<file path="config.mk">
export PLATFORM = asap7
export DESIGN_NAME = ysyx_25070198_arbiter
export DESIGN_NICKNAME = d
export VERILOG_FILES = /design/src/rtl/ysyx_25070198_pkg.sv /design/src/rtl/ysyx_25070198_timeout_cnt.sv /design/src/rtl/ysyx_25070198_arbiter.sv
export SDC_FILE = /design/constraint.sdc
export NUM_CORES = 1
export LEC_CHECK = 0
export BUFFER_PORTS_ARGS = -buffer_cell BUFx2_ASAP7_75t_R
export CORE_MARGIN = 2
export CORE_UTILIZATION = 35
export CORNER = TC
export DETAILED_ROUTE_END_ITERATION = 6
export GPL_TIMING_DRIVEN = 0
export SETUP_SLACK_MARGIN = 5.0
export SLEW_MARGIN = 20
export SYNTH_ARGS = -nofsm -noshare
export SYNTH_HDL_FRONTEND = slang
export SYNTH_SLANG_ARGS = --single-unit
</file>
<file path="constraint.sdc">
# times in ps, capacitances in fF
create_clock -name clk -period 487 [get_ports clk]
set_clock_uncertainty 15 [all_clocks]
set_input_delay 48.7 -clock clk [delete_from_list [all_inputs] [get_ports clk]]
set_output_delay 48.7 -clock clk [all_outputs]
set_load 5 [all_outputs]
</file>
<file path="src/rtl/ysyx_25070198_pkg.sv">
// Shared types for the IFU/LSU SimpleBus arbiter.
package ysyx_25070198_pkg;

  typedef enum logic [1:0] {
    StIdle,
    StBusyIfu,
    StBusyLsu
  } arb_state_e;

  typedef enum logic {
    MST_IFU,
    MST_LSU
  } mst_e;

  // Round-robin pick when both masters request in the same idle cycle.
  function automatic mst_e rr_pick(input mst_e last_grant);
    return (last_grant == MST_IFU) ? MST_LSU : MST_IFU;
  endfunction

endpackage

</file>
<file path="src/rtl/ysyx_25070198_timeout_cnt.sv">
// Busy-cycle counter; expired flags the last cycle a transaction may wait for the slave.
module ysyx_25070198_timeout_cnt #(
  parameter int unsigned TIMEOUT_CYCLES = 255
) (
  input  logic clk,
  input  logic rst,
  input  logic clr,
  input  logic en,
  output logic expired
);

  localparam int unsigned CntW = $clog2(TIMEOUT_CYCLES + 1);
  localparam logic [CntW-1:0] LastCnt = CntW'(TIMEOUT_CYCLES - 1);

  logic [CntW-1:0] cnt_q, cnt_d;

  assign expired = (cnt_q == LastCnt);

  // Holds at the terminal value instead of wrapping.
  always_comb begin
    cnt_d = cnt_q;
    if (clr) begin
      cnt_d = '0;
    end else if (en && !expired) begin
      cnt_d = cnt_q + CntW'(1);
    end
  end

  always_ff @(posedge clk) begin
    if (rst) begin
      cnt_q <= '0;
    end else begin
      cnt_q <= cnt_d;
    end
  end

endmodule

</file>
<file path="src/rtl/ysyx_25070198_arbiter.sv">
// Two-master (IFU, LSU) round-robin arbiter onto one SimpleBus slave, with
// a per-transaction response timeout.
module ysyx_25070198_arbiter
  import ysyx_25070198_pkg::*;
#(
  parameter int unsigned TIMEOUT_CYCLES = 255
) (
  input  logic        clk,
  input  logic        rst,

  input  logic        ifu_reqValid,
  input  logic [31:0] ifu_addr,
  output logic        ifu_respValid,
  output logic [31:0] ifu_rdata,
  output logic        ifu_respErr,

  input  logic        lsu_reqValid,
  input  logic [31:0] lsu_addr,
  input  logic [31:0] lsu_wdata,
  input  logic        lsu_wen,
  input  logic [3:0]  lsu_wmask,
  output logic        lsu_respValid,
  output logic        lsu_respErr,
  output logic [31:0] lsu_rdata,

  output logic        bus_reqValid,
  output logic        bus_wen,
  output logic [31:0] bus_addr,
  output logic [31:0] bus_wdata,
  output logic [3:0]  bus_wmask,
  input  logic        bus_respValid,
  input  logic [31:0] bus_rdata
);

  arb_state_e  state_q, state_d;
  mst_e        last_grant_q, last_grant_d;
  logic [31:0] addr_q, addr_d;
  logic [31:0] wdata_q, wdata_d;
  logic        wen_q, wen_d;
  logic [3:0]  wmask_q, wmask_d;

  logic        busy;
  logic        expired;
  mst_e        grant;
  logic        resp_valid;
  logic        resp_err;
  logic [31:0] resp_rdata;

  assign busy = (state_q != StIdle);

  ysyx_25070198_timeout_cnt #(
    .TIMEOUT_CYCLES(TIMEOUT_CYCLES)
  ) u_timeout_cnt (
    .clk    (clk),
    .rst    (rst),
    .clr    (!busy),
    .en     (busy && !bus_respValid),
    .expired(expired)
  );

  always_comb begin
    state_d      = state_q;
    last_grant_d = last_grant_q;
    addr_d       = addr_q;
    wdata_d      = wdata_q;
    wen_d        = wen_q;
    wmask_d      = wmask_q;
    grant        = MST_IFU;
    resp_valid   = 1'b0;
    resp_err     = 1'b0;
    resp_rdata   = '0;
    bus_reqValid = 1'b0;
    bus_wen      = 1'b0;
    bus_addr     = '0;
    bus_wdata    = '0;
    bus_wmask    = '0;

    unique case (state_q)
      StIdle: begin
        if (ifu_reqValid || lsu_reqValid) begin
          if (ifu_reqValid && lsu_reqValid) begin
            grant = rr_pick(last_grant_q);
          end else begin
            grant = ifu_reqValid ? MST_IFU : MST_LSU;
          end
          if (grant == MST_IFU) begin
            addr_d  = ifu_addr;
            wen_d   = 1'b0;
            wdata_d = '0;
            wmask_d = '0;
            state_d = StBusyIfu;
          end else begin
            addr_d  = lsu_addr;
            wen_d   = lsu_wen;
            wdata_d = lsu_wdata;
            wmask_d = lsu_wmask;
            state_d = StBusyLsu;
          end
        end
      end
      StBusyIfu, StBusyLsu: begin
        bus_reqValid = 1'b1;
        bus_wen      = wen_q;
        bus_addr     = addr_q;
        bus_wdata    = wdata_q;
        bus_wmask    = wmask_q;
        // A real response wins over a timeout landing in the same cycle.
        if (bus_respValid || expired) begin
          resp_valid   = 1'b1;
          resp_err     = !bus_respValid;
          resp_rdata   = bus_respValid ? bus_rdata : '0;
          state_d      = StIdle;
          last_grant_d = (state_q == StBusyIfu) ? MST_IFU : MST_LSU;
        end
      end
      default: state_d = StIdle;
    endcase
  end

  always_comb begin
    ifu_respValid = resp_valid && (state_q == StBusyIfu);
    ifu_respErr   = resp_err && (state_q == StBusyIfu);
    ifu_rdata     = (state_q == StBusyIfu) ? resp_rdata : '0;
    lsu_respValid = resp_valid && (state_q == StBusyLsu);
    lsu_respErr   = resp_err && (state_q == StBusyLsu);
    lsu_rdata     = (state_q == StBusyLsu) ? resp_rdata : '0;
  end

  always_ff @(posedge clk) begin
    if (rst) begin
      state_q      <= StIdle;
      last_grant_q <= MST_IFU;
      addr_q       <= '0;
      wdata_q      <= '0;
      wen_q        <= 1'b0;
      wmask_q      <= '0;
    end else begin
      state_q      <= state_d;
      last_grant_q <= last_grant_d;
      addr_q       <= addr_d;
      wdata_q      <= wdata_d;
      wen_q        <= wen_d;
      wmask_q      <= wmask_d;
    end
  end

endmodule

</file>
==> results.toml, run 1 <==
[status]
status = "finished clean"

[global_route]
first_global_vias = 6475
grt_use_m3 = 0.147
grt_util_m4 = 0.0786
gr-total-overflow = 0
grt_start_max_net_pins = 14
grt_use_total = 0.0852
top_usage_layer = "M2"
m2_usage = 0.160
grt_pass1_wl_mm = 3.63

[run]
drv_cap = 0

[sta]
finalSetupViolCount = 0
tightest_slew_ps = 109
hold_violations = 0
relSlewSlack = 0.661
fin_crit_sh = 0.865
period_minus_slack_ps = 421
rsz0062_at_grt = "no"
tns_ps = 0
finalWorstSetupSlack_ps = 65.9
timing.fmax_mhz = 2370
final_max_slew_viol_count = 0

[place]
pre_cts_slack_ps = 144
io_buffer_count = 273
hpwl_mm = 1.99
gp_congestion = 0.622

[route]
drt_wl_total_mm = 2.47
vias_per_cell = 6.62
wl_per_cell_um = 2.47
drcViolationCount = 0
ant_nets = 0
num_vias = 6605
firstDrtPassIters = 4
drt_iter0_markers = 160

[synth]
syn-cell-area_um2 = 72.3
yosysWarningCount = 1
avgSynthCellArea_um2 = 0.134
synth.yosys.seq_area_share = 0.323
ys_ff_latch = 80
syn_inst = 541
syn_nets = 679
yosysUniqueCellTypes = 27

[finish]
final_cell_mix = "BUFx2, DFFHQNx1, NOR2x1"
syn_to_final_growth_pct = 42.1
layout_commonest_cell = "BUFx2"
antenna_cells = 0
fin_nets = 1027
post_route_cells_drive_above_1_share = 0.582

[power]
power_density_mw_per_mm2 = 6000
power_frac_seq = 0.377
combPwrFrac = 0.320
p_leak_uw = 0.0935
sw_frac_of_total = 0.315
switchingPower_uw = 194
max-vdd-ir-drop_mv = 1.66
clock_power_share = 0.303
p_int_uw = 422

[floorplan]
core.rowCount = 52
die_x_um = 18.4
core_area_um2 = 201
start_util = 0.360
die_y_um = 18.4
boundaryPins = 276
die_area_um2 = 338

[cts]
cts_tree = "built"
cts_hold_buffers = 54
cts_setup_buffers = 0
cts-root-buf = "BUFx4"
ctsResizeCount = 0
clock_sinks = 80
cts_buffers = 9
path_clk_slew_ps = 25
clockBufferDepth = 2
clkLatencyLatePin_ps = 64
cts.htree.levels = 3

[worst_setup_path]
cp.arrival_ps = 357
cp-endpoint = "bus_wdata[8]"
worstPathRequired_ps = 423
critPathKind = "reg2out"
start_kind = "register"
r2r_end = "wdata_q[28]$_SDFFE_PP0P_"
cp_max_fo = 10
rrSetupSlack_ps = 216
crit_path_end_kind = "output port"
rr_startpoint = "state_q[0]$_SDFFE_PP0P_"
crit_start = "state_q[0]$_SDFFE_PP0P_"
worst_r2r_path_depth = 6

[min_path]
hold_depth = 3
min_path_type = "in2reg"
-- state kept, by name (all words and copies together), names as in the netlist --
name,flops
addr_q,32
wdata_q,32
state_q,2
wen_q,1
last_grant_q,1
wmask_q,4
u_timeout_cnt.cnt_q,8
-- synthesized netlist by cell type, drive strengths merged --
library cell	number	area share
AND2	45	0.073
AND3	73	0.088
AND5	1	0.0016
AO21	1	0.0012
AO211	1	0.0032
AO22	37	0.071
AOI211	64	0.15
BUF	57	0.072
DFFHQN	80	0.32
INV	47	0.028
NAND2	2	0.0024
NOR2	76	0.092
OA21	3	0.0042
OA211	33	0.053
OAI21	4	0.0065
OAI22	1	0.0020
OR2	4	0.0048
OR3	8	0.0097
OR4	1	0.0016
XNOR2	1	0.0022
XOR2	2	0.0044
-- worst max-delay path, cell delays in order (launching register included) --
cell and delay [ps]:
DFFHQNx1 81, INVx1 31, AND2x6 34, NOR2x1 52
BUFx6f 41, NOR2x1 15, BUFx2 30
-- final cells by class --
class | instances | area [um2]
Buffer | 57 | 5.22
Clock buffer | 16 | 2.83
Fill cell | 1011 | 98.2
Inverter | 47 | 2.06
Multi-Input combinational cell | 357 | 41.7
Sequential cell | 80 | 23.3
Tap cell | 104 | 3.03
Timing Repair Buffer | 337 | 24.6
-- metal layers --
layer	part of all wire	wire length, um
M7	0	0
M6	0	0
M5	0.071	175
M4	0.18	451
M3	0.40	998
M2	0.34	842
-- cell families (layout without fill, tap and decap cells) --
group                  count (synthesis)  after routing  synth area share
AO/OA/AOI/OAI                        144            144             0.296
XOR/XNOR                               3              3           0.00665
buffers and inverters                104            457             0.101
flip-flops                            80             80             0.323
AND/OR/NAND/NOR                      210            210             0.274
-- metrics by stage --
step / utilization / instances / power (uW) / hold WS (ps) / instance area [um2]
6_report: 0.511 / 998 / 616 / 4.49 / 103
5_1_grt: 0.511 / 998 / 635 / 0.451 / 103
4_1_cts: 0.508 / 988 / 620 / 0.122 / 102
3_5_place_dp: 0.474 / 918 / 429 / 45.1 / 95.3
3_3_place_gp: 0.474 / 918 / 427 / 45.4 / 95.3
2_1_floorplan: - / 541 / 376 / 43.8 / 72.3
-- worst min path at each step --
stage / endpoint / from / slack [ps]
floorplan: addr_q[10]$_SDFFE_PP0P_ / addr_q[10]$_SDFFE_PP0P_ / 44
global placement: addr_q[20]$_SDFFE_PP0P_ / addr_q[20]$_SDFFE_PP0P_ / 45
detailed placement: addr_q[4]$_SDFFE_PP0P_ / addr_q[4]$_SDFFE_PP0P_ / 45
CTS: wen_q$_SDFFE_PP0P_ / lsu_wen / 0.1
global route: wdata_q[14]$_SDFFE_PP0P_ / lsu_wdata[14] / 0.5
finish: wdata_q[10]$_SDFFE_PP0P_ / lsu_wdata[10] / 4
-- power by group through the flow --
| stage | Clock, uW | Sequential (uW) | Combinational (uW) |
|---|---|---|---|
| after CTS | 190 | 232 | 197 |
| after detailed placement | 0 | 240 | 188 |
| final | 187 | 232 | 197 |
| after global placement | 0 | 240 | 187 |
| after floorplan | 0 | 239 | 137 |
| after global routing | 195 | 233 | 206 |
No activity file was read; power rests on OpenSTA's default activity.
==> run 2, diff against run 1 <==
--- a/config.mk
+++ b/config.mk
@@ -9,8 +9,10 @@
 export CORE_MARGIN = 2
 export CORE_UTILIZATION = 35
 export CORNER = TC
+export CTS_BUF_LIST = BUFx4_ASAP7_75t_R BUFx8_ASAP7_75t_R
 export DETAILED_ROUTE_END_ITERATION = 6
 export GPL_TIMING_DRIVEN = 0
+export PLACE_DENSITY = 0.74
 export SETUP_SLACK_MARGIN = 5.0
 export SLEW_MARGIN = 20
 export SYNTH_ARGS = -nofsm -noshare
==> results.toml, run 2 (same netlist as run 1, synthesis figures left out) <==
[worst_setup_path]
path_common_cell = "NOR2x1"
crit_start = "state_q[0]$_SDFFE_PP0P_"
crit_path_end_kind = "output port"
rr_startpoint = "state_q[1]$_SDFFE_PP0P_"
critPathKind = "reg2out"
worstPathRequired_ps = 423
worstPathCellList = "INVx1 -> AND2x6 -> NOR2x1 -> BUFx6f -> NOR2x1 -> BUFx2"
max_stage_delay_ps = 79
worst_r2r_path_depth = 6
cp.arrival_ps = 356
start_kind = "register"
crit_family = "simple AND/OR/NAND/NOR gates"
cp_max_fo = 10
worst-path-stages = 6
slowest_stage = "DFFHQNx1"
worst-path-buf-inv = 3

[min_path]
hold_depth = 3
min_path_type = "in2reg"
worstHoldStart = "lsu_wdata[9]"

[finish]
fin_nets = 1028
antenna_cells = 0
multiInputGateArea_um2 = 41.7
post_route_cells_drive_above_1_share = 0.582
syn_to_final_growth_pct = 40.4
layout_commonest_cell = "BUFx2"
register_area_um2 = 23.3
top_regs = "addr_q: 32 flops, wdata_q: 32 flops, u_timeout_cnt.cnt_q: 8 flops"
fillCellCount = 1055
final_cell_mix = "BUFx2, DFFHQNx1, NOR2x1"
final_area_um2 = 102

[floorplan]
core.rowCount = 52
boundaryPins = 276
start_util = 0.360
die_x_um = 18.4
die_y_um = 18.4
die_area_um2 = 338
core_area_um2 = 201

[global_route]
grt_use_total = 0.0828
grt_start_max_net_pins = 14
gr-total-overflow = 0
first_global_vias = 6387
grt_pass1_wl_mm = 3.53

[cts]
cts_tree = "built"
cts_buffers = 9
clockBufferDepth = 2
cts-root-buf = "BUFx4"
path_clk_slew_ps = 25
cts.htree.levels = 3
clkLatencyLatePin_ps = 66
clock_sinks = 80

[power]
power_density_mw_per_mm2 = 5390
p_leak_uw = 0.0913
max-vdd-ir-drop_mv = 1.55

[route]
drcViolationCount = 0
wl_m4_um = 433
num_vias = 6480
drt_wl_total_mm = 2.40
ant_nets = 0
firstDrtPassIters = 4
drt_iter0_markers = 138
vias_per_cell = 6.49
wl_per_cell_um = 2.40
routed-wl-m3_um = 955
drt-m2-wl_um = 822

[sta]
fin_crit_sh = 0.862
rsz0062_at_grt = "no"
finalWorstSetupSlack_ps = 67.3
final_max_slew_viol_count = 0
period_minus_slack_ps = 420
tns_ps = 0
hold_violations = 0
relSlewSlack = 0.637
finalSetupViolCount = 0
tightest_slew_ps = 116
timing.fmax_mhz = 2380

[place]
io_buffer_count = 273
hpwl_mm = 1.93
placed_area_um2 = 95.3
gp_congestion = 0.645
pre_cts_slack_ps = 142

[status]
status = "finished clean"

[run]
drv_cap = 0
==> run 2: changes by cell type in the layout (fill, tap and decap cells not counted) <==
cell / before / now
BUFx4: 9 / 10
INVx3: 0 / 1
BUFx8: 0 / 1
BUFx4f: 1 / 0
BUFx10: 2 / 0
INVx4: 0 / 1
INVx5: 0 / 1
INVx2: 0 / 2
BUFx24: 3 / 0
==> run 2: tightest hold or removal path, stage by stage <==
cell and delay, ps:
BUFx2 15, AO22x1 18, AND2x2 18
==> run 2: stage by stage <==
step	hold WS [ps]	util	std cells	power (uW)
finish	3.54	0.506	999	547
global route	0.235	0.506	999	566
CTS	0.179	0.502	990	550
detailed placement	45.2	0.474	918	428
global placement	45.4	0.474	918	427
floorplan	43.8	-	541	376
==> run 2: worst paths after layout <==
check,endpoint,slack [ps]
max,bus_addr[1],67
min,wdata_q[9]$_SDFFE_PP0P_,4
max reg2reg,wdata_q[1]$_SDFFE_PP0P_,214
min reg2reg,addr_q[12]$_SDFFE_PP0P_,45
==> run 2: cell type report <==
class	count	area share
clock buffers	11	0.0118
flip-flops and latches	80	0.230
plain buffers	57	0.0514
multi-input cells	357	0.411
clock inverters	5	0.00373
inverters	47	0.0202
repair buffers	338	0.243
well taps	104	0.0299
==> run 2: power by group <==
part           total (uW)  switching [uW]  internal (uW)  leakage, uW
Sequential            232            13.8            218       0.0180
Combinational         197             110           87.0       0.0715
Clock                 119            70.9           47.9      0.00184
Total                 547             194            353       0.0913
==> run 2: what timing repair did <==
action | 4_1_cts | 5_1_grt
setup buffers | 0 | 0
hold buffers | 56 | 9
gates resized for setup | 0 | 0
hold endpoints to repair | 54 | 9
==> run 2: routing by layer <==
layer,vias to the layer above,GRT usage
M1,2586,-
M2,3222,0.154
M3,505,0.141
M4,165,0.0748
M5,2,0.0441
M6,0,0
M7,-,0
==> run 3, diff against run 2 <==
--- a/config.mk
+++ b/config.mk
@@ -12,7 +12,7 @@
 export CTS_BUF_LIST = BUFx4_ASAP7_75t_R BUFx8_ASAP7_75t_R
 export DETAILED_ROUTE_END_ITERATION = 6
 export GPL_TIMING_DRIVEN = 0
-export PLACE_DENSITY = 0.74
+export PLACE_DENSITY = 0.76
 export SETUP_SLACK_MARGIN = 5.0
 export SLEW_MARGIN = 20
 export SYNTH_ARGS = -nofsm -noshare
==> constraint.sdc (replaced) <==
# times in ps, capacitances in fF
create_clock -name clk -period 365 [get_ports clk]
set_clock_uncertainty 15 [all_clocks]
set_input_delay 36.5 -clock clk [delete_from_list [all_inputs] [get_ports clk]]
set_output_delay 36.5 -clock clk [all_outputs]
set_load 5 [all_outputs]
==> results.toml, run 3 (same netlist as run 1, synthesis figures left out) <==
[status]
status = "finished clean"

[finish]
final_cell_mix = "BUFx2, DFFHQNx1, NOR2x1"
syn_to_final_growth_pct = 45.3
multiInputGateArea_um2 = 42.1
finish.utilization = 0.523
top_regs = "addr_q: 32 flops, wdata_q: 32 flops, u_timeout_cnt.cnt_q: 8 flops"
layout_commonest_cell = "BUFx2"
fillCellCount = 1006
register_area_um2 = 23.4
fin_nets = 1073
antenna_cells = 0
post_route_cells_drive_above_1_share = 0.606

[min_path]
hold_depth = 4
min_path_type = "in2reg"

[route]
num_vias = 6830
vias_per_cell = 6.55
drt_iter0_markers = 153
drcViolationCount = 0
firstDrtPassIters = 4
wl_per_cell_um = 2.38
drt_wl_total_mm = 2.48
ant_nets = 0

[global_route]
first_global_vias = 6450
gr-total-overflow = 0
grt_use_total = 0.0836
grt_start_max_net_pins = 13
grt_pass1_wl_mm = 3.59

[floorplan]
core.rowCount = 52
core_area_um2 = 201
start_util = 0.360
die_x_um = 18.4
die_y_um = 18.4
die_area_um2 = 338
boundaryPins = 276

[cts]
cts_buffers = 9
path_clk_slew_ps = 25
cts_tree = "built"
clkLatencyLatePin_ps = 63
cts.htree.levels = 3
clock_sinks = 80
cts-root-buf = "BUFx4"
clockBufferDepth = 2

[sta]
timing.fmax_mhz = 2890
period_minus_slack_ps = 346
relSlewSlack = 0.812
rsz0062_at_grt = "no"
hold_ws_ps = 2.47
final_max_slew_viol_count = 0
tightest_slew_ps = 60.1
hold_violations = 0
finalSetupViolCount = 0
tns_ps = 0
fin_crit_sh = 0.947
finalWorstSetupSlack_ps = 19.3

[worst_setup_path]
worstPathRequired_ps = 314
crit_path_end_kind = "output port"
critPathKind = "reg2out"
start_kind = "register"
max_stage_delay_ps = 68
worst_r2r_path_depth = 8
cp.arrival_ps = 294
slowest_stage = "DFFHQNx2"
worstPathCellList = "INVx1 -> AND2x4 -> NOR2x2 -> BUFx6f -> NOR2x1 -> BUFx2"
cp_max_fo = 10

[place]
io_buffer_count = 273
hpwl_mm = 1.91
pre_cts_slack_ps = 35.5
gp_congestion = 0.646

[power]
max-vdd-ir-drop_mv = 1.94
power_density_mw_per_mm2 = 6920
p_leak_uw = 0.0955

[run]
drv_cap = 0
run 3: worst paths after layout:
check                           from                       to  slack (ps)
max          state_q[1]$_SDFFE_PP0P_             bus_addr[14]          19
min                     lsu_addr[31]  addr_q[31]$_SDFFE_PP0P_           2
max reg2reg  state_q[1]$_SDFFE_PP0P_  wdata_q[2]$_SDFFE_PP0P_          70
min reg2reg   addr_q[8]$_SDFFE_PP0P_   addr_q[8]$_SDFFE_PP0P_          45
run 3: repair_timing:
action	4_1_cts	5_1_grt
endpoints found under the hold margin	69	11
hold buffers	87	11
gates cloned	0	3
endpoints found under the setup margin	70	72
resized for setup	3	5
setup buffers	4	5
pin swaps	0	1
run 3: per-stage QoR:
step	power (uW)	instance area (um2)	std cells
2_1_floorplan	502	72.3	541
3_3_place_gp	571	95.3	918
3_5_place_dp	571	95.3	918
4_1_cts	725	103	1023
5_1_grt	752	105	1042
6_report	727	105	1042
run 3: critical path: cells and delay by family (launching register included):
| family | cells | cell delay, ps |
|---|---|---|
| flip-flops | 1 | 68 |
| buffers and inverters | 3 | 83 |
| AND/OR/NAND/NOR | 3 | 73 |
run 3: power by group:
part | internal (uW) | leakage [uW] | switching (uW)
logic | 124 | 0.0759 | 152
registers | 291 | 0.0181 | 17.6
clock network | 53.3 | 0.00148 | 89.2
total | 469 | 0.0955 | 259
run 3: final cells by class:
| type | instances | area share |
|---|---|---|
| Buffer | 57 | 0.0497 |
| Clock buffer | 10 | 0.00971 |
| Clock inverter | 4 | 0.00264 |
| Multi-Input combinational cell | 358 | 0.401 |
| Inverter | 47 | 0.0196 |
| Tap cell | 104 | 0.0289 |
| Timing Repair Buffer | 382 | 0.267 |
| Sequential cell | 80 | 0.222 |
run 3: per-layer routing:
metal / global-route usage / wire, um
M5: 0.0370 / 155
M2: 0.165 / 884
M6: 0 / 0
M4: 0.0715 / 442
M7: 0 / 0
M3: 0.143 / 1000
